The PDK used here is ASAP7 with modified .lib files: the timing, capacitance and power values were changed, while the .lef, .gds and wire RC files are unchanged. All results below are for the modified .lib, and differ from what the original PDK gives.

File: src/rtl/tile_collision_probe_pkg.sv
// Shared level geometry, tile codes and probe-stage state encoding.
package tile_collision_probe_pkg;

  localparam int LEVEL_W    = 2048;
  localparam int LEVEL_H    = 15;
  localparam int TILE_SHIFT = 3;
  localparam int SCREEN_W   = 160;
  localparam int SCREEN_H   = 120;
  localparam int ADDR_W     = 15;

  localparam logic [3:0] TILE_SKY = 4'd0;

  typedef enum logic [2:0] {
    ST_IDLE,
    ST_LATCH,
    ST_ISSUE,
    ST_DRAIN,
    ST_DONE
  } probe_state_e;

  // Probe order: two left, two right, two up, two down.
  localparam logic [2:0] PROBE_LAST = 3'd7;

endpackage

File: src/rtl/tile_collision_probe_addr_calc.sv
// Pixel coordinate to level tile address, with an out-of-level indication.
// Also used by drawBackground for its address math.
module tile_addr_calc
  import tile_collision_probe_pkg::*;
(
  input  logic [32:0]       px,
  input  logic [7:0]        py,
  output logic [ADDR_W-1:0] addr,
  output logic              out_of_range
);

  logic [32:0] col;
  logic [7:0]  row;

  // Full-width column/row so wrapped (negative) coordinates land out of range.
  always_comb begin
    col          = px >> TILE_SHIFT;
    row          = py >> TILE_SHIFT;
    out_of_range = (col >= 33'(LEVEL_W)) || (row >= 8'(LEVEL_H));
    addr         = ADDR_W'(33'(row) * 33'(LEVEL_W) + col);
  end

endmodule

File: src/rtl/tile_collision_probe.sv
// Background collision probe: reads 8 tiles around the character box and
// reduces them to left/right/up/down blocked flags for the main game FSM.
module tile_collision_probe
  import tile_collision_probe_pkg::*;
#(
  parameter int SOLID_MIN   = 1,
  parameter int MEM_LATENCY = 1
) (
  input  logic              clock,
  input  logic              reset,
  input  logic              enable,
  input  logic [31:0]       x_location,
  input  logic [6:0]        y_location,
  input  logic [4:0]        width,
  input  logic [4:0]        height,
  input  logic [3:0]        tile_code,
  output logic [ADDR_W-1:0] mem_addr,
  output logic              mem_busy,
  output logic              left,
  output logic              right,
  output logic              up,
  output logic              down,
  output logic              done
);

  probe_state_e state_q, state_d;

  logic [2:0]  cnt_q;
  logic [31:0] x_q;
  logic [6:0]  y_q;
  logic [4:0]  w_q, h_q;

  logic [32:0] xs, ws, probe_x;
  logic [7:0]  ys, hs, probe_y;
  logic        probe_edge;
  logic [ADDR_W-1:0] probe_addr;
  logic        probe_oor;

  logic        vld_p [0:MEM_LATENCY];
  logic [2:0]  idx_p [0:MEM_LATENCY];
  logic        frc_p [0:MEM_LATENCY];

  logic        cap_hit, last_cap;
  logic [7:0]  res_q, res_d;

  logic        issuing, busy_d;
  logic [ADDR_W-1:0] addr_d;

  function automatic logic [3:0] side_flags(input logic [7:0] r);
    return {r[0] | r[1], r[2] | r[3], r[4] | r[5], r[6] | r[7]};
  endfunction

  tile_addr_calc u_calc (
    .px           (probe_x),
    .py           (probe_y),
    .addr         (probe_addr),
    .out_of_range (probe_oor)
  );

  // Probe coordinate for the current counter value; edge cases forced solid.
  always_comb begin
    xs         = {1'b0, x_q};
    ys         = {1'b0, y_q};
    ws         = {28'd0, w_q};
    hs         = {3'd0, h_q};
    probe_x    = xs;
    probe_y    = ys;
    probe_edge = 1'b0;
    case (cnt_q)
      3'd0: begin probe_x = xs - 33'd1; probe_edge = (x_q == '0); end
      3'd1: begin probe_x = xs - 33'd1; probe_y = ys + hs - 8'd1; probe_edge = (x_q == '0); end
      3'd2: begin probe_x = xs + ws; end
      3'd3: begin probe_x = xs + ws; probe_y = ys + hs - 8'd1; end
      3'd4: begin probe_y = ys - 8'd1; probe_edge = (y_q == '0); end
      3'd5: begin probe_x = xs + ws - 33'd1; probe_y = ys - 8'd1; probe_edge = (y_q == '0); end
      3'd6: begin probe_y = ys + hs; end
      default: begin probe_x = xs + ws - 33'd1; probe_y = ys + hs; end
    endcase
  end

  // Merge the returning tile (or forced result) into the 8-bit result vector.
  always_comb begin
    cap_hit  = frc_p[MEM_LATENCY] || (tile_code >= 4'(SOLID_MIN));
    res_d    = res_q;
    if (vld_p[MEM_LATENCY]) res_d[idx_p[MEM_LATENCY]] = cap_hit;
    last_cap = vld_p[MEM_LATENCY] && (idx_p[MEM_LATENCY] == PROBE_LAST);
  end

  // Next state, port ownership and next memory address.
  always_comb begin
    state_d = state_q;
    unique case (state_q)
      ST_IDLE:  if (enable) state_d = ST_LATCH;
      ST_LATCH: state_d = enable ? ST_ISSUE : ST_IDLE;
      ST_ISSUE: begin
        if (!enable)                  state_d = ST_IDLE;
        else if (cnt_q == PROBE_LAST) state_d = ST_DRAIN;
      end
      ST_DRAIN: begin
        if (!enable)       state_d = ST_IDLE;
        else if (last_cap) state_d = ST_DONE;
      end
      ST_DONE:  if (!enable) state_d = ST_IDLE;
      default:  state_d = ST_IDLE;
    endcase
    issuing = (state_q == ST_ISSUE) && (state_d != ST_IDLE);
    busy_d  = ((state_q == ST_ISSUE) || (state_q == ST_DRAIN)) &&
              ((state_d == ST_ISSUE) || (state_d == ST_DRAIN));
    addr_d  = '0;
    if (issuing)     addr_d = probe_addr;
    else if (busy_d) addr_d = mem_addr;
  end

  // Control: state, counter, memory port, valid pipeline and flags.
  always_ff @(posedge clock or posedge reset) begin
    if (reset) begin
      state_q  <= ST_IDLE;
      cnt_q    <= '0;
      mem_addr <= '0;
      mem_busy <= 1'b0;
      left     <= 1'b0;
      right    <= 1'b0;
      up       <= 1'b0;
      down     <= 1'b0;
      for (int i = 0; i <= MEM_LATENCY; i++) vld_p[i] <= 1'b0;
    end else begin
      state_q  <= state_d;
      mem_addr <= addr_d;
      mem_busy <= busy_d;
      cnt_q    <= issuing ? cnt_q + 3'd1 : 3'd0;
      // Address stage: vld_p[0] lines up with mem_addr, vld_p[MEM_LATENCY] with tile_code.
      vld_p[0] <= issuing;
      for (int i = 1; i <= MEM_LATENCY; i++) vld_p[i] <= vld_p[i-1] && busy_d;
      if ((state_q == ST_DRAIN) && (state_d == ST_DONE))
        {left, right, up, down} <= side_flags(res_d);
    end
  end

  // Data: latched geometry, probe index/forced pipeline and result vector.
  always_ff @(posedge clock) begin
    if (state_q == ST_LATCH) begin
      x_q   <= x_location;
      y_q   <= y_location;
      w_q   <= width;
      h_q   <= height;
      res_q <= '0;
    end else begin
      res_q <= res_d;
    end
    idx_p[0] <= cnt_q;
    frc_p[0] <= probe_edge | probe_oor;
    for (int i = 1; i <= MEM_LATENCY; i++) begin
      idx_p[i] <= idx_p[i-1];
      frc_p[i] <= frc_p[i-1];
    end
  end

  assign done = (state_q == ST_DONE);

endmodule
File: config.mk
export PLATFORM = asap7
export DESIGN_NAME = tile_collision_probe
export DESIGN_NICKNAME = d
export VERILOG_FILES = /design/src/rtl/tile_collision_probe_pkg.sv /design/src/rtl/tile_collision_probe_addr_calc.sv /design/src/rtl/tile_collision_probe.sv
export SDC_FILE = /design/constraint.sdc
export NUM_CORES = 1
export LEC_CHECK = 0
export ABC_AREA = 1
export ABC_CLOCK_PERIOD_IN_PS = 510
export BUFFER_PORTS_ARGS = -buffer_cell BUFx2_ASAP7_75t_R
export CAP_MARGIN = 40
export CORE_ASPECT_RATIO = 1.2
export CORE_MARGIN = 1
export CORE_UTILIZATION = 55
export CORNER = TC
export CTS_CLUSTER_SIZE = 30
export DETAILED_ROUTE_END_ITERATION = 12
export PLACE_DENSITY = 0.79
export SYNTH_ARGS = -nofsm -noshare
export SYNTH_HDL_FRONTEND = slang
export SYNTH_HIERARCHICAL = 1
export SYNTH_MINIMUM_KEEP_SIZE = 0
export SYNTH_SLANG_ARGS = --single-unit
export TC_NLDM_LIB_FILES = /design/modified/asap7sc7p5t_AO_RVT_TT_nldm_211120.lib /design/modified/asap7sc7p5t_INVBUF_RVT_TT_nldm_220122.lib /design/modified/asap7sc7p5t_OA_RVT_TT_nldm_211120.lib /design/modified/asap7sc7p5t_SIMPLE_RVT_TT_nldm_211120.lib /design/modified/asap7sc7p5t_SEQ_RVT_TT_nldm_220123.lib
File: constraint.sdc
# times in ps, capacitances in fF
create_clock -name clock -period 510 [get_ports clock]
set_clock_uncertainty 10 [all_clocks]
set_input_delay 25.5 -clock clock [delete_from_list [all_inputs] [get_ports clock]]
set_output_delay 25.5 -clock clock [all_outputs]
set_load 5 [all_outputs]
File: asap7_excerpts/config.mk
# Excerpt of asap7/config.mk
# The design's config.mk overrides what is set with ?=.
export DONT_USE_CELLS          = *x1p*_ASAP7* *xp*_ASAP7*
export DONT_USE_CELLS          += SDF* ICG*
export IO_PLACER_H             ?= M4
export IO_PLACER_V             ?= M5
export PLACE_DENSITY ?= 0.60
export MIN_ROUTING_LAYER       ?= M2
export MIN_CLK_ROUTING_LAYER   ?= M4
export MAX_ROUTING_LAYER       ?= M7
File: asap7_excerpts/tech.lef
# Excerpt of asap7/lef/asap7_tech_1x_201209.lef
LAYER M1
  TYPE ROUTING ;
  DIRECTION VERTICAL ;
  PITCH 0.036 ;
  WIDTH 0.018 ;
END M1
LAYER M2
  TYPE ROUTING ;
  DIRECTION HORIZONTAL ;
  WIDTH 0.018 ;
  PITCH 0.045 0.036 ;
END M2
LAYER M3
  TYPE ROUTING ;
  DIRECTION VERTICAL ;
  PITCH 0.036 ;
  WIDTH 0.018 ;
END M3
LAYER M4
  TYPE ROUTING ;
  DIRECTION HORIZONTAL ;
  PITCH 0.048 ;
  WIDTH 0.024 ;
END M4
LAYER M5
  TYPE ROUTING ;
  DIRECTION VERTICAL ;
  PITCH 0.048 ;
  WIDTH 0.024 ;
END M5
LAYER M6
  TYPE ROUTING ;
  DIRECTION HORIZONTAL ;
  PITCH 0.064 ;
  WIDTH 0.032 ;
END M6
LAYER M7
  TYPE ROUTING ;
  DIRECTION VERTICAL ;
  PITCH 0.064 ;
  WIDTH 0.032 ;
  TYPE ROUTING ;
  DIRECTION VERTICAL ;
END M7
# Excerpt of asap7/lef/asap7sc7p5t_28_R_1x_220121a.lef
SITE asap7sc7p5t
  CLASS CORE ;
  SIZE 0.054 BY 0.270 ;
END asap7sc7p5t
File: asap7_excerpts/setRC.tcl
# Excerpt of asap7/setRC.tcl
# kohm/um and fF/um, for estimates until the routed wires are extracted.
set_layer_rc -layer M2 -resistance 4.62311E-02 -capacitance 1.84542E-01
set_layer_rc -layer M3 -resistance 3.63251E-02 -capacitance 1.53955E-01
set_layer_rc -layer M4 -resistance 2.03083E-02 -capacitance 1.89434E-01
set_layer_rc -layer M5 -resistance 1.93005E-02 -capacitance 1.71593E-01
set_layer_rc -layer M6 -resistance 1.18619E-02 -capacitance 1.76146E-01
set_layer_rc -layer M7 -resistance 1.25311E-02 -capacitance 1.47030E-01
set_wire_rc -signal -resistance 3.23151E-02 -capacitance 1.73323E-01
set_wire_rc -clock -resistance 5.13971E-02 -capacitance 1.44549E-01
File: asap7_excerpts/modified/cells.lib
/* Modified .lib (not the original ASAP7 values) */
/* Excerpt of the modified library that the flow read. Cells: for some kinds of gate, the type with
   the most instances after synthesis of run 1. Some cells of the worst setup path after layout of
   run 1 are included. Delay tables are given for some arcs of that path, cut to the rows and
   columns near its slews and loads. Where several tables fit an arc's edges, the slowest sets its
   delay; tables that set no delay on this path are left out. Further tables are examples, with
   their first few index points only. Units and nominal conditions, the same in each file, are given
   once. Everything else is left out. */
/* /design/modified/asap7sc7p5t_AO_RVT_TT_nldm_211120.lib (modified) */
library (asap7sc7p5t_AO_RVT_TT_nldm_211120) {
  delay_model : table_lookup;
  capacitive_load_unit (1,ff);
  leakage_power_unit : "1pW";
  time_unit : "1ps";
  voltage_unit : "1V";
  input_threshold_pct_fall : 50;
  input_threshold_pct_rise : 50;
  nom_voltage : 0.7;
  output_threshold_pct_fall : 50;
  output_threshold_pct_rise : 50;
  slew_lower_threshold_pct_fall : 10;
  slew_lower_threshold_pct_rise : 10;
  slew_upper_threshold_pct_fall : 90;
  slew_upper_threshold_pct_rise : 90;
  lu_table_template (delay_template_7x7_x1) {
    variable_1 : input_net_transition;
    variable_2 : total_output_net_capacitance;
  }
  cell (AO21x1_ASAP7_75t_R) {
    area : 0.08748;
    leakage_power () {
      value : 71.5865;
    }
    pin (Y) {
      direction : output;
      function : "(A1 * A2) + (B)";
    }
    pin (A1) {
      direction : input;
      capacitance : 0.505983;
    }
    pin (A2) {
      direction : input;
      capacitance : 0.518718;
    }
    pin (B) {
      direction : input;
      capacitance : 0.519371;
    }
  }
  cell (AO32x1_ASAP7_75t_R) {
    area : 0.11664;
    pin (Y) {
      direction : output;
      function : "(A1 * A2 * A3) + (B1 * B2)";
      timing () {
        related_pin : "B1";
        timing_sense : positive_unate;
        timing_type : combinational;
        when : "(A1 * A2 * !A3 * B2)";
        cell_rise (delay_template_7x7_x1) {
          index_1 ("10, 20, 40");
          index_2 ("0.72, 1.44");
          values ( \
            "21.2258, 24.6687", \
            "23.9187, 27.3319", \
            "28.7769, 32.2579" \
          );
        }
      }
    }
    pin (A1) {
      direction : input;
      capacitance : 0.457183;
    }
    pin (A2) {
      direction : input;
      capacitance : 0.379354;
    }
    pin (A3) {
      direction : input;
      capacitance : 0.423448;
    }
    pin (B1) {
      direction : input;
      capacitance : 0.403176;
    }
    pin (B2) {
      direction : input;
      capacitance : 0.365031;
    }
  }
}
/* /design/modified/asap7sc7p5t_INVBUF_RVT_TT_nldm_220122.lib (modified) */
library (asap7sc7p5t_INVBUF_RVT_TT_nldm_211120) {
  lu_table_template (delay_template_7x7_x1) {
    variable_1 : input_net_transition;
    variable_2 : total_output_net_capacitance;
  }
  cell (BUFx2_ASAP7_75t_R) {
    area : 0.0729;
    leakage_power () {
      value : 114.598;
    }
    pin (Y) {
      direction : output;
      function : "A";
      timing () {
        related_pin : "A";
        timing_sense : positive_unate;
        timing_type : combinational;
        cell_rise (delay_template_7x7_x1) {
          index_1 ("5, 10");
          index_2 ("1.44, 2.88");
          values ( \
            "22.9664, 27.4629", \
            "25.3772, 29.7792" \
          );
        }
      }
    }
    pin (A) {
      direction : input;
      capacitance : 0.646478;
    }
  }
  cell (INVx1_ASAP7_75t_R) {
    area : 0.04374;
    leakage_power () {
      value : 26.091;
    }
    pin (Y) {
      direction : output;
      function : "!A";
      timing () {
        related_pin : "A";
        timing_sense : negative_unate;
        timing_type : combinational;
        cell_rise (delay_template_7x7_x1) {
          index_1 ("5, 10, 20");
          index_2 ("0.72, 1.44, 2.88");
          values ( \
            "5.94015, 8.46348, 13.3949", \
            "7.48145, 9.98967, 14.8891", \
            "9.97015, 13.131, 18.2016" \
          );
        }
      }
    }
    pin (A) {
      direction : input;
      capacitance : 0.812106;
    }
  }
}
/* /design/modified/asap7sc7p5t_OA_RVT_TT_nldm_211120.lib (modified) */
library (asap7sc7p5t_OA_RVT_TT_nldm_211120) {
  lu_table_template (delay_template_7x7_x1) {
    variable_1 : input_net_transition;
    variable_2 : total_output_net_capacitance;
  }
  power_lut_template (power_template_7x7_x1) {
    variable_1 : input_transition_time;
    variable_2 : total_output_net_capacitance;
  }
  cell (OAI21x1_ASAP7_75t_R) {
    area : 0.11664;
    leakage_power () {
      value : 82.6501;
    }
    pin (Y) {
      direction : output;
      function : "(!A1 * !A2) + (!B)";
      timing () {
        related_pin : "A2";
        timing_sense : negative_unate;
        timing_type : combinational;
        cell_rise (delay_template_7x7_x1) {
          index_1 ("10, 20, 40, 80");
          index_2 ("2.88, 5.76");
          values ( \
            "14.5319, 22.5846", \
            "16.4564, 24.5161", \
            "20.094, 28.3643", \
            "25.5767, 35.3552" \
          );
        }
      }
      internal_power () {
        related_pin : "B";
        when : "(!A1 * A2)";
        rise_power (power_template_7x7_x1) {
          index_1 ("5, 10");
          index_2 ("0.72, 1.44");
          values ( \
            "0.173408, 0.175271", \
            "0.168357, 0.17173" \
          );
        }
      }
    }
    pin (A1) {
      direction : input;
      capacitance : 1.32376;
    }
    pin (A2) {
      direction : input;
      capacitance : 1.13347;
    }
    pin (B) {
      direction : input;
      capacitance : 1.48832;
    }
  }
}
/* /design/modified/asap7sc7p5t_SIMPLE_RVT_TT_nldm_211120.lib (modified) */
library (asap7sc7p5t_SIMPLE_RVT_TT_nldm_211120) {
  lu_table_template (delay_template_7x7_x1) {
    variable_1 : input_net_transition;
    variable_2 : total_output_net_capacitance;
  }
  power_lut_template (power_template_7x7_x1) {
    variable_1 : input_transition_time;
    variable_2 : total_output_net_capacitance;
  }
  cell (AND3x1_ASAP7_75t_R) {
    area : 0.08748;
    leakage_power () {
      value : 54.4104;
    }
    pin (Y) {
      direction : output;
      function : "(A * B * C)";
    }
    pin (A) {
      direction : input;
      capacitance : 0.55437;
    }
    pin (B) {
      direction : input;
      capacitance : 0.519834;
    }
    pin (C) {
      direction : input;
      capacitance : 0.519153;
    }
  }
  cell (AND3x2_ASAP7_75t_R) {
    area : 0.10206;
    pin (Y) {
      direction : output;
      function : "(A * B * C)";
      timing () {
        related_pin : "A";
        timing_sense : positive_unate;
        timing_type : combinational;
        cell_rise (delay_template_7x7_x1) {
          index_1 ("10, 20, 40");
          index_2 ("5.76, 11.52, 23.04");
          values ( \
            "28.1238, 36.7947, 53.3327", \
            "30.0283, 38.7852, 55.2969", \
            "34.0863, 42.8494, 59.3598" \
          );
        }
      }
    }
    pin (A) {
      direction : input;
      capacitance : 0.555031;
    }
    pin (B) {
      direction : input;
      capacitance : 0.517757;
    }
    pin (C) {
      direction : input;
      capacitance : 0.549067;
    }
  }
  cell (FAx1_ASAP7_75t_R) {
    area : 0.20412;
    leakage_power () {
      value : 116.704;
    }
    pin (CON) {
      direction : output;
      function : "(!A * !B) + (!A * !CI) + (!B * !CI)";
      timing () {
        related_pin : "A";
        timing_sense : negative_unate;
        timing_type : combinational;
        when : "(B * !CI)";
        cell_rise (delay_template_7x7_x1) {
          index_1 ("20, 40");
          index_2 ("1.44, 2.88, 5.76");
          values ( \
            "25.5337, 35.3101, 54.7678", \
            "30.1786, 40.0069, 59.4389" \
          );
        }
      }
    }
    pin (SN) {
      direction : output;
      function : "(A * B * !CI) + (A * !B * CI) + (!A * B * CI) + (!A * !B * !CI)";
    }
    pin (A) {
      direction : input;
      capacitance : 2.13754;
    }
    pin (B) {
      direction : input;
      capacitance : 2.33615;
    }
    pin (CI) {
      direction : input;
      capacitance : 1.74852;
    }
  }
  cell (NAND2x1_ASAP7_75t_R) {
    area : 0.08748;
    leakage_power () {
      value : 46.5301;
    }
    pin (Y) {
      direction : output;
      function : "(!A) + (!B)";
      timing () {
        related_pin : "A";
        timing_sense : negative_unate;
        timing_type : combinational;
        cell_rise (delay_template_7x7_x1) {
          index_1 ("5, 10");
          index_2 ("0.72, 1.44");
          values ( \
            "13.3865, 17.2103", \
            "15.5993, 19.5487" \
          );
        }
      }
    }
    pin (A) {
      direction : input;
      capacitance : 1.00008;
    }
    pin (B) {
      direction : input;
      capacitance : 1.00023;
    }
  }
  cell (NOR2x1_ASAP7_75t_R) {
    area : 0.08748;
    leakage_power () {
      value : 64.8296;
    }
    pin (Y) {
      direction : output;
      function : "(!A * !B)";
      timing () {
        related_pin : "A";
        timing_sense : negative_unate;
        timing_type : combinational;
        cell_rise (delay_template_7x7_x1) {
          index_1 ("5, 10, 20, 40, 80");
          index_2 ("1.44, 2.88, 5.76");
          values ( \
            "8.65669, 12.6153, 20.4744", \
            "9.74946, 13.7287, 21.6023", \
            "11.6876, 15.6882, 23.5816", \
            "14.4287, 19.1456, 27.3732", \
            "18.1949, 24.1276, 33.8501" \
          );
        }
      }
      internal_power () {
        related_pin : "B";
        rise_power (power_template_7x7_x1) {
          index_1 ("5, 10");
          index_2 ("0.72, 1.44");
          values ( \
            "0.205273, 0.209296", \
            "0.198765, 0.204955" \
          );
        }
      }
    }
    pin (A) {
      direction : input;
      capacitance : 1.3218;
    }
    pin (B) {
      direction : input;
      capacitance : 1.34268;
    }
  }
  cell (OR3x1_ASAP7_75t_R) {
    area : 0.08748;
    leakage_power () {
      value : 69.1505;
    }
    pin (Y) {
      direction : output;
      function : "(A) + (B) + (C)";
      timing () {
        related_pin : "A";
        timing_sense : positive_unate;
        timing_type : combinational;
        cell_rise (delay_template_7x7_x1) {
          index_1 ("5, 10");
          index_2 ("0.72, 1.44, 2.88");
          values ( \
            "10.3777, 12.7647, 17.3009", \
            "11.6847, 14.0672, 18.6106" \
          );
        }
      }
    }
    pin (A) {
      direction : input;
      capacitance : 0.763047;
    }
    pin (B) {
      direction : input;
      capacitance : 0.71345;
    }
    pin (C) {
      direction : input;
      capacitance : 0.713819;
    }
  }
  cell (TIEHIx1_ASAP7_75t_R) {
    area : 0.04374;
    leakage_power () {
      value : 0.929443;
    }
    pin (H) {
      direction : output;
      function : "1";
    }
  }
  cell (XNOR2x1_ASAP7_75t_R) {
    area : 0.17496;
    pin (Y) {
      direction : output;
      function : "(A * B) + (!A * !B)";
      timing () {
        related_pin : "B";
        timing_sense : positive_unate;
        timing_type : combinational;
        when : "A";
        cell_rise (delay_template_7x7_x1) {
          index_1 ("10, 20, 40");
          index_2 ("0.72, 1.44, 2.88");
          values ( \
            "22.7672, 25.0738, 29.0154", \
            "25.34, 27.5918, 31.5452", \
            "29.4834, 31.834, 35.9092" \
          );
        }
      }
    }
    pin (A) {
      direction : input;
      capacitance : 2.02101;
    }
    pin (B) {
      direction : input;
      capacitance : 2.01675;
    }
  }
  cell (XOR2x2_ASAP7_75t_R) {
    area : 0.16038;
    leakage_power () {
      value : 217.758;
    }
    pin (Y) {
      direction : output;
      function : "(A * !B) + (!A * B)";
    }
    pin (A) {
      direction : input;
      capacitance : 1.22471;
    }
    pin (B) {
      direction : input;
      capacitance : 1.2928;
    }
  }
}
/* /design/modified/asap7sc7p5t_SEQ_RVT_TT_nldm_220123.lib (modified) */
library (asap7sc7p5t_SEQ_RVT_TT_nldm_220123) {
  lu_table_template (delay_template_7x7) {
    variable_1 : input_net_transition;
    variable_2 : total_output_net_capacitance;
  }
  power_lut_template (passive_power_template_7x1) {
    variable_1 : input_transition_time;
  }
  cell (DFFHQNx1_ASAP7_75t_R) {
    area : 0.2916;
    leakage_power () {
      value : 220.548;
    }
    pin (QN) {
      direction : output;
      function : "IQN";
      timing () {
        related_pin : "CLK";
        timing_sense : non_unate;
        timing_type : rising_edge;
        cell_rise (delay_template_7x7) {
          index_1 ("10, 20, 40");
          index_2 ("2.88, 5.76, 11.52, 23.04");
          values ( \
            "47.9137, 58.2922, 76.7274, 112.332", \
            "50.4555, 60.8349, 79.2698, 114.878", \
            "54.6743, 65.0504, 83.4959, 119.092" \
          );
        }
      }
    }
    pin (CLK) {
      direction : input;
      capacitance : 0.498473;
      internal_power () {
        when : "(!D * !QN)";
        fall_power (passive_power_template_7x1) {
          index_1 ("5, 10");
          values ( \
            "0.45907, 0.456324" \
          );
        }
      }
    }
    pin (D) {
      direction : input;
      capacitance : 0.586763;
    }
    ff (IQN,IQNN) {
      clocked_on : "CLK";
      next_state : "!D";
    }
  }
}
Results with the modified .lib:
==> Yosys cells after proc, flatten, opt, wreduce, memory -nomap -nowiden <==
Memory sizes are Yosys's and may differ from the RTL's.
Index checks and enable logic that the tools add are counted.
{ "op_classes": {"n_addsub": 8, "order_cmp": 5, "eq_ne": 16, "n_mux": 18, "bitwise": 5, "n_reduce_logical": 21} }
{ "op_table": {"columns": ["cell", "n"], "rows": [
  ["33-bit one-hot mux with 3 select lines", 1],
  ["32-bit by 5-bit adder with 33-bit output", 1],
  ["32-bit by 1-bit subtractor with 33-bit output, second input constant", 1],
  ["33-bit by 1-bit subtractor with 33-bit output, second input constant", 1],
  ["32-bit zero test", 1],
  ["30-bit by 12-bit >= comparator with 1-bit output, second input constant", 1],
  ["15-bit two-way mux", 2],
  ["8-bit one-hot mux with 3 select lines", 1],
  ["3-bit == test, second input constant", 7],
  ["3-bit two-way mux", 7],
  ["3-bit by 2-bit == test with 1-bit output, second input constant", 6],
  ["15-bit adder", 1],
  ["3-bit one-hot mux with 5 select lines", 1],
  ["2-bit OR reduction", 6],
  ["7-bit by 5-bit adder with 8-bit output", 1],
  ["8-bit bitwise mux", 1],
  ["8-bit two-way mux", 1],
  ["7-bit by 1-bit subtractor with 8-bit output, second input constant", 1],
  ["8-bit by 1-bit subtractor with 8-bit output, second input constant", 1],
  ["7-bit zero test", 1],
  ["3-bit by 1-bit == test with 1-bit output, second input constant", 2],
  ["1-bit logical AND", 6],
  ["3-bit zero test", 2],
  ["5-bit by 4-bit >= comparator with 1-bit output, second input constant", 1],
  ["other kinds (12)", 19]
]} }
{ "word_totals": {"regBits": 85, "ram_bits": 8, "out_inout_bits": 21, "elab_cells": 90, "mem_count": 2} }
{ "mem_list": {"columns": ["memory", "words", "width", "rd", "rd_clocked_by_memory_dff", "wr", "line_no", "rtl"], "rows": [
  ["idx_p", 2, 3, 2, 0, 2, "tile_collision_probe.sv:40", "logic [2:0] idx_p [0:MEM_LATENCY];"],
  ["frc_p", 2, 1, 2, 0, 2, "tile_collision_probe.sv:41", "logic frc_p [0:MEM_LATENCY];"]
]} }

==> Depth between registers and ports, before layout <==
Gate-level depths: netlist of run 1.
An unclocked memory read counts as a cell.
{ "depth": {"word_depth": 11, "ltp_mapped": 24} }

==> Cells and area by module <==
The synthesis of run 1 kept the hierarchy.
{ "modules_own_cells": {"columns": ["module", "n_inst", "cells_per_inst", "area_each_um2"], "rows": [
  ["tile_collision_probe", 1, 1024, 113.272],
  ["tile_addr_calc", 1, 45, 4.155]
]} }

==> Worst setup path before layout of run 1 <==
No wires, ideal clock.
{ "synth_timing": {"kind": "flip-flop to flip-flop", "start": "register x_q[1]", "end": "register mem_addr[13]", "arrival_ps": 517.1, "required_ps": 493.3, "path_slack_ps": -23.8, "stages_incl_launch_ff": 23, "n_path_buf": 3, "path_cell_list": "DFFHQNx1 -> BUFx3 -> INVx1 -> FAx1 -> AO21x1 -> OAI21x1 -> AOI21x1 -> OAI21x1 -> NOR2x1 -> AND2x2 -> AND3x4 -> BUFx12f -> AND2x2 -> NOR2x1 -> OAI21x1 -> OAI21x1 -> AO21x1 -> AND2x2 -> INVx1 -> FAx1 -> XOR2x1 -> AO32x1 -> BUFx2"} }
{ "synth_via": {"elab_chain_len": 5, "elab_cells_between_ends": 6} }
{ "synth_rtl": {"columns": ["item", "line_no", "rtl"], "rows": [
  ["start: declaration", "tile_collision_probe.sv:29", "logic [31:0] x_q;"],
  ["start signal: assignment", "tile_collision_probe.sv:142", "x_q <= x_location;"],
  ["32-bit by 5-bit adder with 33-bit output", null, null],
  ["33-bit by 1-bit subtractor with 33-bit output", "tile_collision_probe.sv:75, tile_collision_probe.sv:77", null],
  ["33-bit one-hot mux with 3 select lines *", "tile_collision_probe.sv:69", "case (cnt_q)"],
  ["net probe_x[14]", "tile_collision_probe.sv:33", "logic [32:0] xs, ws, probe_x;"],
  ["15-bit adder *", "tile_collision_probe_addr_calc.sv:20", "addr = ADDR_W'(33'(row) * 33'(LEVEL_W) + col);"],
  ["net probe_addr[13]", "tile_collision_probe.sv:36", "logic [ADDR_W-1:0] probe_addr;"],
  ["15-bit two-way mux *", "tile_collision_probe.sv:110", "if (issuing) addr_d = probe_addr;"],
  ["end signal: assignment", "tile_collision_probe.sv:128", "mem_addr <= addr_d;"],
  ["end: declaration", "tile_collision_probe.sv:17", "output logic [ADDR_W-1:0] mem_addr,"]
]} }
Mark *: on every way through the listed nets, which the timed path passes. The rest lies on a longest branch.
A chain may end at the register's enable or synchronous reset.

==> Worst setup path in the final report of run 1 <==
{ "layout_timing": {"start": "register w_q[0]", "end": "register mem_addr[13]"} }
{ "layout_via": {"elab_chain_len": 5} }
{ "layout_rtl": {"columns": ["item", "line_no", "rtl"], "rows": [
  ["start: declaration", "tile_collision_probe.sv:31", "logic [4:0] w_q, h_q;"],
  ["start signal: assignment", "tile_collision_probe.sv:144", "w_q <= width;"],
  ["32-bit by 5-bit adder with 33-bit output *", null, null],
  ["33-bit by 1-bit subtractor with 33-bit output", "tile_collision_probe.sv:75, tile_collision_probe.sv:77", null],
  ["33-bit one-hot mux with 3 select lines *", "tile_collision_probe.sv:69", null],
  ["net probe_x[16]", "tile_collision_probe.sv:33", null],
  ["15-bit adder *", "tile_collision_probe_addr_calc.sv:20", null],
  ["net probe_addr[13]", "tile_collision_probe.sv:36", null],
  ["15-bit two-way mux *", "tile_collision_probe.sv:110", null]
]} }
Marked as above.

==> Cells and area after synthesis of run 1, for the excerpt's cell types <==
{ "synth_cells_by_type": {"columns": ["cell_type", "n", "area_um2"], "rows": [
  ["NOR2x1", 190, 16.621],
  ["INVx1", 157, 6.867],
  ["AND3x1", 94, 8.223],
  ["AO21x1", 80, 6.998],
  ["OAI21x1", 77, 8.981],
  ["BUFx2", 71, 5.176],
  ["DFFHQNx1", 65, 18.954],
  ["AO32x1", 21, 2.449],
  ["NAND2x1", 20, 1.750],
  ["XOR2x2", 9, 1.443],
  ["OR3x1", 7, 0.612],
  ["FAx1", 6, 1.225],
  ["AND3x2", 3, 0.306],
  ["XNOR2x1", 1, 0.175],
  ["TIEHIx1", 1, 0.044],
  ["types not in the excerpt (26)", 267, 37.602],
  ["total", 1069, 117.427]
]} }

==> Slew, load and delay along the final worst setup path of run 1 <==
Extracted parasitics: loads include the wires, and delays are computed at the effective capacitance, not at the whole load.
{ "layout_launch": {"kind": "flip-flop to flip-flop", "launch_clk_at_ps": 95.8} }
{ "layout_path_arcs": {"columns": ["cell_type", "pins", "edges", "wire_delay_in_ps", "in_slew_ps", "load_fF", "arc_delay_ps", "out_arrival_ps"], "rows": [
  ["DFFHQNx1", "CLK to QN", "rise to rise", 0.0, 39.7, 6.05, 65.7, 161.5],
  ["NOR2x1", "A to Y", "rise to fall", 0.5, 50.7, 2.18, 19.1, 181.2],
  ["FAx1", "A to CON", "fall to rise", 0.1, 20.2, 4.40, 45.4, 226.7],
  ["NOR3x1", "A to Y", "rise to fall", 0.3, 82.2, 2.66, 24.9, 251.9],
  ["OAI21x1", "A2 to Y", "fall to rise", 0.2, 26.6, 4.37, 21.7, 273.8],
  ["NOR2x1", "B to Y", "rise to fall", 0.3, 33.8, 1.34, 12.3, 286.3],
  ["NOR2x1", "A to Y", "fall to rise", 0.0, 12.5, 2.11, 12.0, 298.4],
  ["OAI21x1", "A2 to Y", "rise to fall", 0.1, 16.2, 1.89, 10.0, 308.6],
  ["NOR2x1", "A to Y", "fall to rise", 0.1, 20.1, 3.25, 16.6, 325.3],
  ["AND2x2", "B to Y", "rise to rise", 0.2, 24.0, 3.50, 21.2, 346.7],
  ["AND3x4", "B to Y", "rise to rise", 0.4, 15.1, 9.27, 26.6, 373.6],
  ["AND3x2", "A to Y", "rise to rise", 1.6, 22.1, 6.32, 31.2, 406.4],
  ["XNOR2x1", "B to Y", "rise to rise", 0.2, 25.8, 0.55, 26.0, 432.6],
  ["AO21x1", "A1 to Y", "rise to rise", 0.0, 23.1, 5.92, 36.3, 468.9],
  ["XOR2x1", "A to Y", "rise to rise", 0.7, 50.3, 2.31, 38.7, 508.2],
  ["XOR2x1", "A to Y", "rise to rise", 0.3, 35.2, 0.50, 27.4, 536.0],
  ["AO32x1", "B1 to Y", "rise to rise", 0.0, 17.7, 0.65, 23.0, 559.0]
]} }
{ "layout_path_end": {"arrival_ps": 559.1, "required_ps": 580.9, "path_slack_ps": 21.8} }

Results with the modified .lib:
==> flow_metrics.tcl, run 1 <==
set metrics [dict create \
    drtIter0Drc 245 \
    slew_violations 0 \
    drv_cap 0 \
    io_buffers 76 \
    timing.critical_path.fanout_max 12 \
    num_vias 9123 \
    ios 77 \
    postRouteAntennaNets 0 \
    avgSynthCellArea_um2 0.1102 \
    startpoint_type "flip-flop" \
    p_leak_nw 77.36 \
    path_clk_slew_ps 40 \
    finalCritPeriodShare_pct 95.72 \
    place_congestion 0.5640 \
    fill_cells 1141 \
    drt_pass1_iterations 4 \
    stdcell_count 1373 \
    core_um2 206.3 \
    die_area_um2 271.6 \
    multi_input_area_um2 72.33 \
    stdcell_area_um2 133.5 \
    min_period_ps 488.2 \
    synth_area_um2 115.2 \
    placed_area_um2 120.6 \
    tns_ps 0 \
    cts_hold_buf 153 \
    worstRegToRegCells 16 \
    clock_sinks 93 \
    worstPathRequired_ps 581 \
    synthCells 1046 \
    rsz0062_at_grt "false" \
    via_per_inst 6.645 \
    hp-class "in2reg" \
    grt_first_pass_wirelength_um 3801 \
    crit_cells 16 \
    grt_pass1_vias 8337 \
    die_h_um 17.86 \
    cp_cell_sequence "NOR2x1 > FAx1 > NOR3x1 > OAI21x1 > NOR2x1 > NOR2x1 > OAI21x1 > NOR2x1 > AND2x2 > AND3x4 > AND3x2 > XNOR2x1 > AO21x1 > XOR2x1 > XOR2x1 > AO32x1" \
    hold_viol 0 \
    final_common_cell "BUFx2" \
    postCtsSetupBuffers 0 \
    cp_data_arrival_time_ps 559 \
    dp.cells 1200 \
    start_util_pct 55.84 \
    max_freq_ghz 2.048 \
    fin_nets 1314 \
    drive_gt1_share_pct 31.90 \
    p_total_mw 1.201 \
    timing.slew.headroom_pct 54.93 \
    die_w_um 15.21 \
    final-seq-area_um2 29.57 \
    hold_ws_ps 12.16 \
    grt-ovfl-total 0 \
    holdPathStages 5 \
    cts-buffers-inserted 9 \
    rows 58 \
    synth_warnings 33 \
    slowest_delay_ps 66 \
    path_common_cell "NOR2x1" \
    tightest_slew_ps 144.2 \
    setup_viol 0 \
    cts_buffer_depth 2 \
    crit_family "simple AND/OR/NAND/NOR gates" \
    tritoncts "built" \
    power_density_mw_per_mm2 8998 \
    track_usage_pct 10.56 \
    drc 0 \
    htreeDepth 3 \
    final_cell_mix "BUFx2 (235), NOR2x1 (187), INVx1 (152), AND3x1 (93), AO21x1 (79)" \
    cts_resized 0 \
    grt_max_degree 31 \
    cts-root-buf "BUFx4" \
    vdd_drop_max_mv 3.019 \
    wire_per_inst_um 1.704 \
    wl_um 2340 \
    worst_setup_path_end_kind "flip-flop" \
    num_antenna_cells 0 \
    area_growth_pct 15.87 \
    cp.buffers_inverters 0 \
    slowest_stage "DFFHQNx1" \
    clk_latency_ps 96 \
    crit_type "reg2reg" \
    dp_hpwl_um 1811 \
    status "finished, final reports clean" \
]
## layer usage
metal	GRT usage [%]	routed length, um	part of all wire, %	up-vias
M5	1.802	39	1.7	0
M6	0	0	0	0
M2	23.97	836	36	4822
M7	0	0	0	-
M1	-	-	-	3794
M3	22.72	1218	52	462
M4	2.638	245	10	45
## sequential cells by signal (all words and copies together) (netlist names)
name	cells
res_q	8
h_q	5
mem_addr	15
mem_busy	1
up	1
frc_p	2
down	1
idx_p	6
y_q	7
right	1
cnt_q	3
left	1
w_q	5
x_q	32
state_q	3
vld_p	2
## through the flow
step	setup slack [ps]	util, %
2_1_floorplan	0.8374	-
3_3_place_gp	37.19	58.43
3_5_place_dp	30.62	58.43
4_1_cts	23.16	64.53
5_1_grt	3.011	64.70
6_report	21.82	64.70
## power breakdown
group / switching, mW / total (mW) / internal (mW)
sequential: 0.121 / 0.354 / 0.234
combinational: 0.486 / 0.743 / 0.257
clock: 0.0788 / 0.104 / 0.0251
## area by class of cell
type / count / share of cell area (%)
multi-input combinational: 716 / 54.18
sequential: 93 / 22.15
timing repair buffer: 251 / 14.13
inverter: 153 / 5.023
tap: 116 / 2.534
tie: 28 / 0.9173
clock buffer: 12 / 0.8518
clock inverter: 4 / 0.2184
## worst reg2reg max path: stages (launching register included)
cell      delay, ps
DFFHQNx1         66
NOR2x1           20
FAx1             46
NOR3x1           25
OAI21x1          22
NOR2x1           13
NOR2x1           12
OAI21x1          10
NOR2x1           17
AND2x2           21
AND3x4           27
AND3x2           33
XNOR2x1          26
AO21x1           36
XOR2x1           39
XOR2x1           28
AO32x1           23
## worst paths after layout
check / start / end / slack, ps
worst max register to register: w_q[0] / mem_addr[13] / 22
min in group asynchronous: reset / mem_addr[3] / 22
worst min register to register: idx_p[0][1] / idx_p[0][4] / 19
worst max-delay path: w_q[0] / mem_addr[13] / 22
max in group asynchronous: reset / vld_p[0] / 380
worst min-delay path: x_location[25] / x_q[25] / 12
Power figures use the tool's default switching activity.
==> run 2: changes to the inputs <==
RECOVER_POWER = 100   (was default)
Results with the modified .lib:
==> flow_metrics.tcl, run 2 (synthesis gave the netlist of run 1 again) <==
set metrics [dict create \
    largest_reg_flops 32 \
    stdcell_count 1373 \
    hold_viol 0 \
    rows 58 \
    fill_cells 1152 \
    dp.cells 1200 \
    num_antenna_cells 0 \
    largestRegisters "x_q: 32 flops, mem_addr: 15 flops, res_q: 8 flops" \
    crit_type "reg2reg" \
    startpoint_type "flip-flop" \
    die_h_um 17.86 \
    drtIter0Drc 245 \
    p_total_mw 1.200 \
    cp_data_arrival_time_ps 559 \
    worstRegToRegCells 16 \
    drive_gt1_share_pct 31.74 \
    worst_setup_path_end_kind "flip-flop" \
    via_per_inst 6.651 \
    clk_latency_ps 96 \
    slew_violations 0 \
    htreeDepth 3 \
    min_from "x_location[25]" \
    p_clk_share_pct 8.7 \
    tns_ps 0 \
    area_growth_pct 15.59 \
    placed_area_um2 120.6 \
    power_switching_mw 0.6857 \
    postCtsSetupBuffers 0 \
    min_period_ps 487.7 \
    final_cell_mix "BUFx2 (243), NOR2x1 (187), INVx1 (153), AND3x1 (94), AO21x1 (79)" \
    drv_cap 0 \
    timing.slew.headroom_pct 36.00 \
    wl_m2_um 839 \
    m3WireLength_um 1221 \
    track_usage_pct 10.56 \
    num_vias 9132 \
    hp-class "in2reg" \
    timing.critical_path.fanout_max 12 \
    status "finished, final reports clean" \
    final_common_cell "BUFx2" \
    fin_nets 1314 \
    dp_hpwl_um 1811 \
    die_area_um2 271.6 \
    rsz0062_at_grt "false" \
    setup_viol 0 \
    wl_um 2340 \
    path_clk_slew_ps 40 \
    io_buffers 76 \
    wire_per_inst_um 1.704 \
    core_um2 206.3 \
    wl_m4_um 239 \
    r2r-end "mem_addr[13]" \
    holdPathStages 5 \
    p_int_mw 0.5145 \
    regMostFlops "x_q" \
    cts-buffers-inserted 9 \
    vdd_drop_max_mv 3.014 \
    final-seq-area_um2 29.57 \
    cts-root-buf "BUFx4" \
    cts_buffer_depth 2 \
    grt_max_degree 31 \
    postRouteAntennaNets 0 \
    power_density_mw_per_mm2 9012 \
    switching_share_pct 57.13 \
    finalCritPeriodShare_pct 95.63 \
    stdcell_area_um2 133.2 \
    grt-ovfl-total 0 \
    combPwrFrac_pct 61.8 \
    tritoncts "built" \
    cts_hold_buf 153 \
    worstPathRequired_ps 581 \
    clock_sinks 93 \
    r2r-start "w_q[0]" \
    die_w_um 15.21 \
    max_freq_ghz 2.050 \
    start_util_pct 55.84 \
    sequentialPowerShare_pct 29.5 \
    ios 77 \
    place_congestion 0.5640 \
    r2r_setup_slack_ps 22 \
    cts_resized 0 \
    multi_input_area_um2 72.32 \
    hold_end "x_q[25]" \
    drc 0 \
    tightest_slew_ps 204.8 \
    grt_first_pass_wirelength_um 3801 \
    drt_pass1_iterations 4 \
    p_leak_nw 76.67 \
    grt_pass1_vias 8337 \
]
==> run 2: layer usage <==
layer | part of all wire, % | GRT usage [%] | up-vias
M1 | - | - | 3794
M5 | 1.7 | 1.802 | 0
M7 | 0 | 0 | -
M4 | 10 | 2.638 | 47
M2 | 36 | 23.97 | 4836
M3 | 52 | 22.72 | 455
M6 | 0 | 0 | 0
==> run 2: worst max-delay path by stage <==
stage	startpoint	endpoint	slack, ps	cells after the start
2_1_floorplan	x_q[0]	mem_addr[13]	0.8	22
3_3_place_gp	y_q[1]	mem_addr[13]	37	18
3_5_place_dp	y_q[1]	mem_addr[13]	31	18
4_1_cts	w_q[0]	mem_addr[13]	23	16
5_1_grt	w_q[0]	mem_addr[13]	3	21
6_report	w_q[0]	mem_addr[13]	22	16
==> run 2: power by group through the flow <==
stage	registers (mW)	clock network (mW)	logic [mW]
2_1_floorplan	0.301	0	0.701
3_3_place_gp	0.360	0	0.683
5_1_grt	0.360	0.112	0.782
4_1_cts	0.353	0.105	0.738
6_report	0.354	0.104	0.742
3_5_place_dp	0.360	0	0.690
==> run 2: per-stage QoR <==
stage                     setup slack, ps  hold slack [ps]  utilization (%)
after floorplan                    0.8374            23.40                -
after global placement              37.19            23.89            58.43
after detailed placement            30.62            24.27            58.43
after CTS                           23.16            1.591            64.53
after global routing                2.998            6.223            64.55
final                               22.29            12.10            64.55
==> run 2: worst max-delay path: stages (launching register included) <==
cell and delay, ps:
DFFHQNx1 66, NOR2x1 19, FAx1 45, NOR3x1 25
OAI21x1 22, NOR2x1 12, NOR2x1 12, OAI21x1 10
NOR2x1 17, AND2x2 21, AND3x4 27, AND3x2 31
XNOR2x1 26, AO21x1 36, XOR2x1 38, XOR2x1 27
AO32x1 23
==> run 2: final cells by class <==
cell class                 instances  area share, %
multi-input combinational        716          54.30
sequential                        93          22.20
timing repair buffer             251          13.95
inverter                         153          5.025
tap                              116          2.540
tie                               28         0.9195
clock buffer                      12         0.8539
clock inverter                     4         0.2189
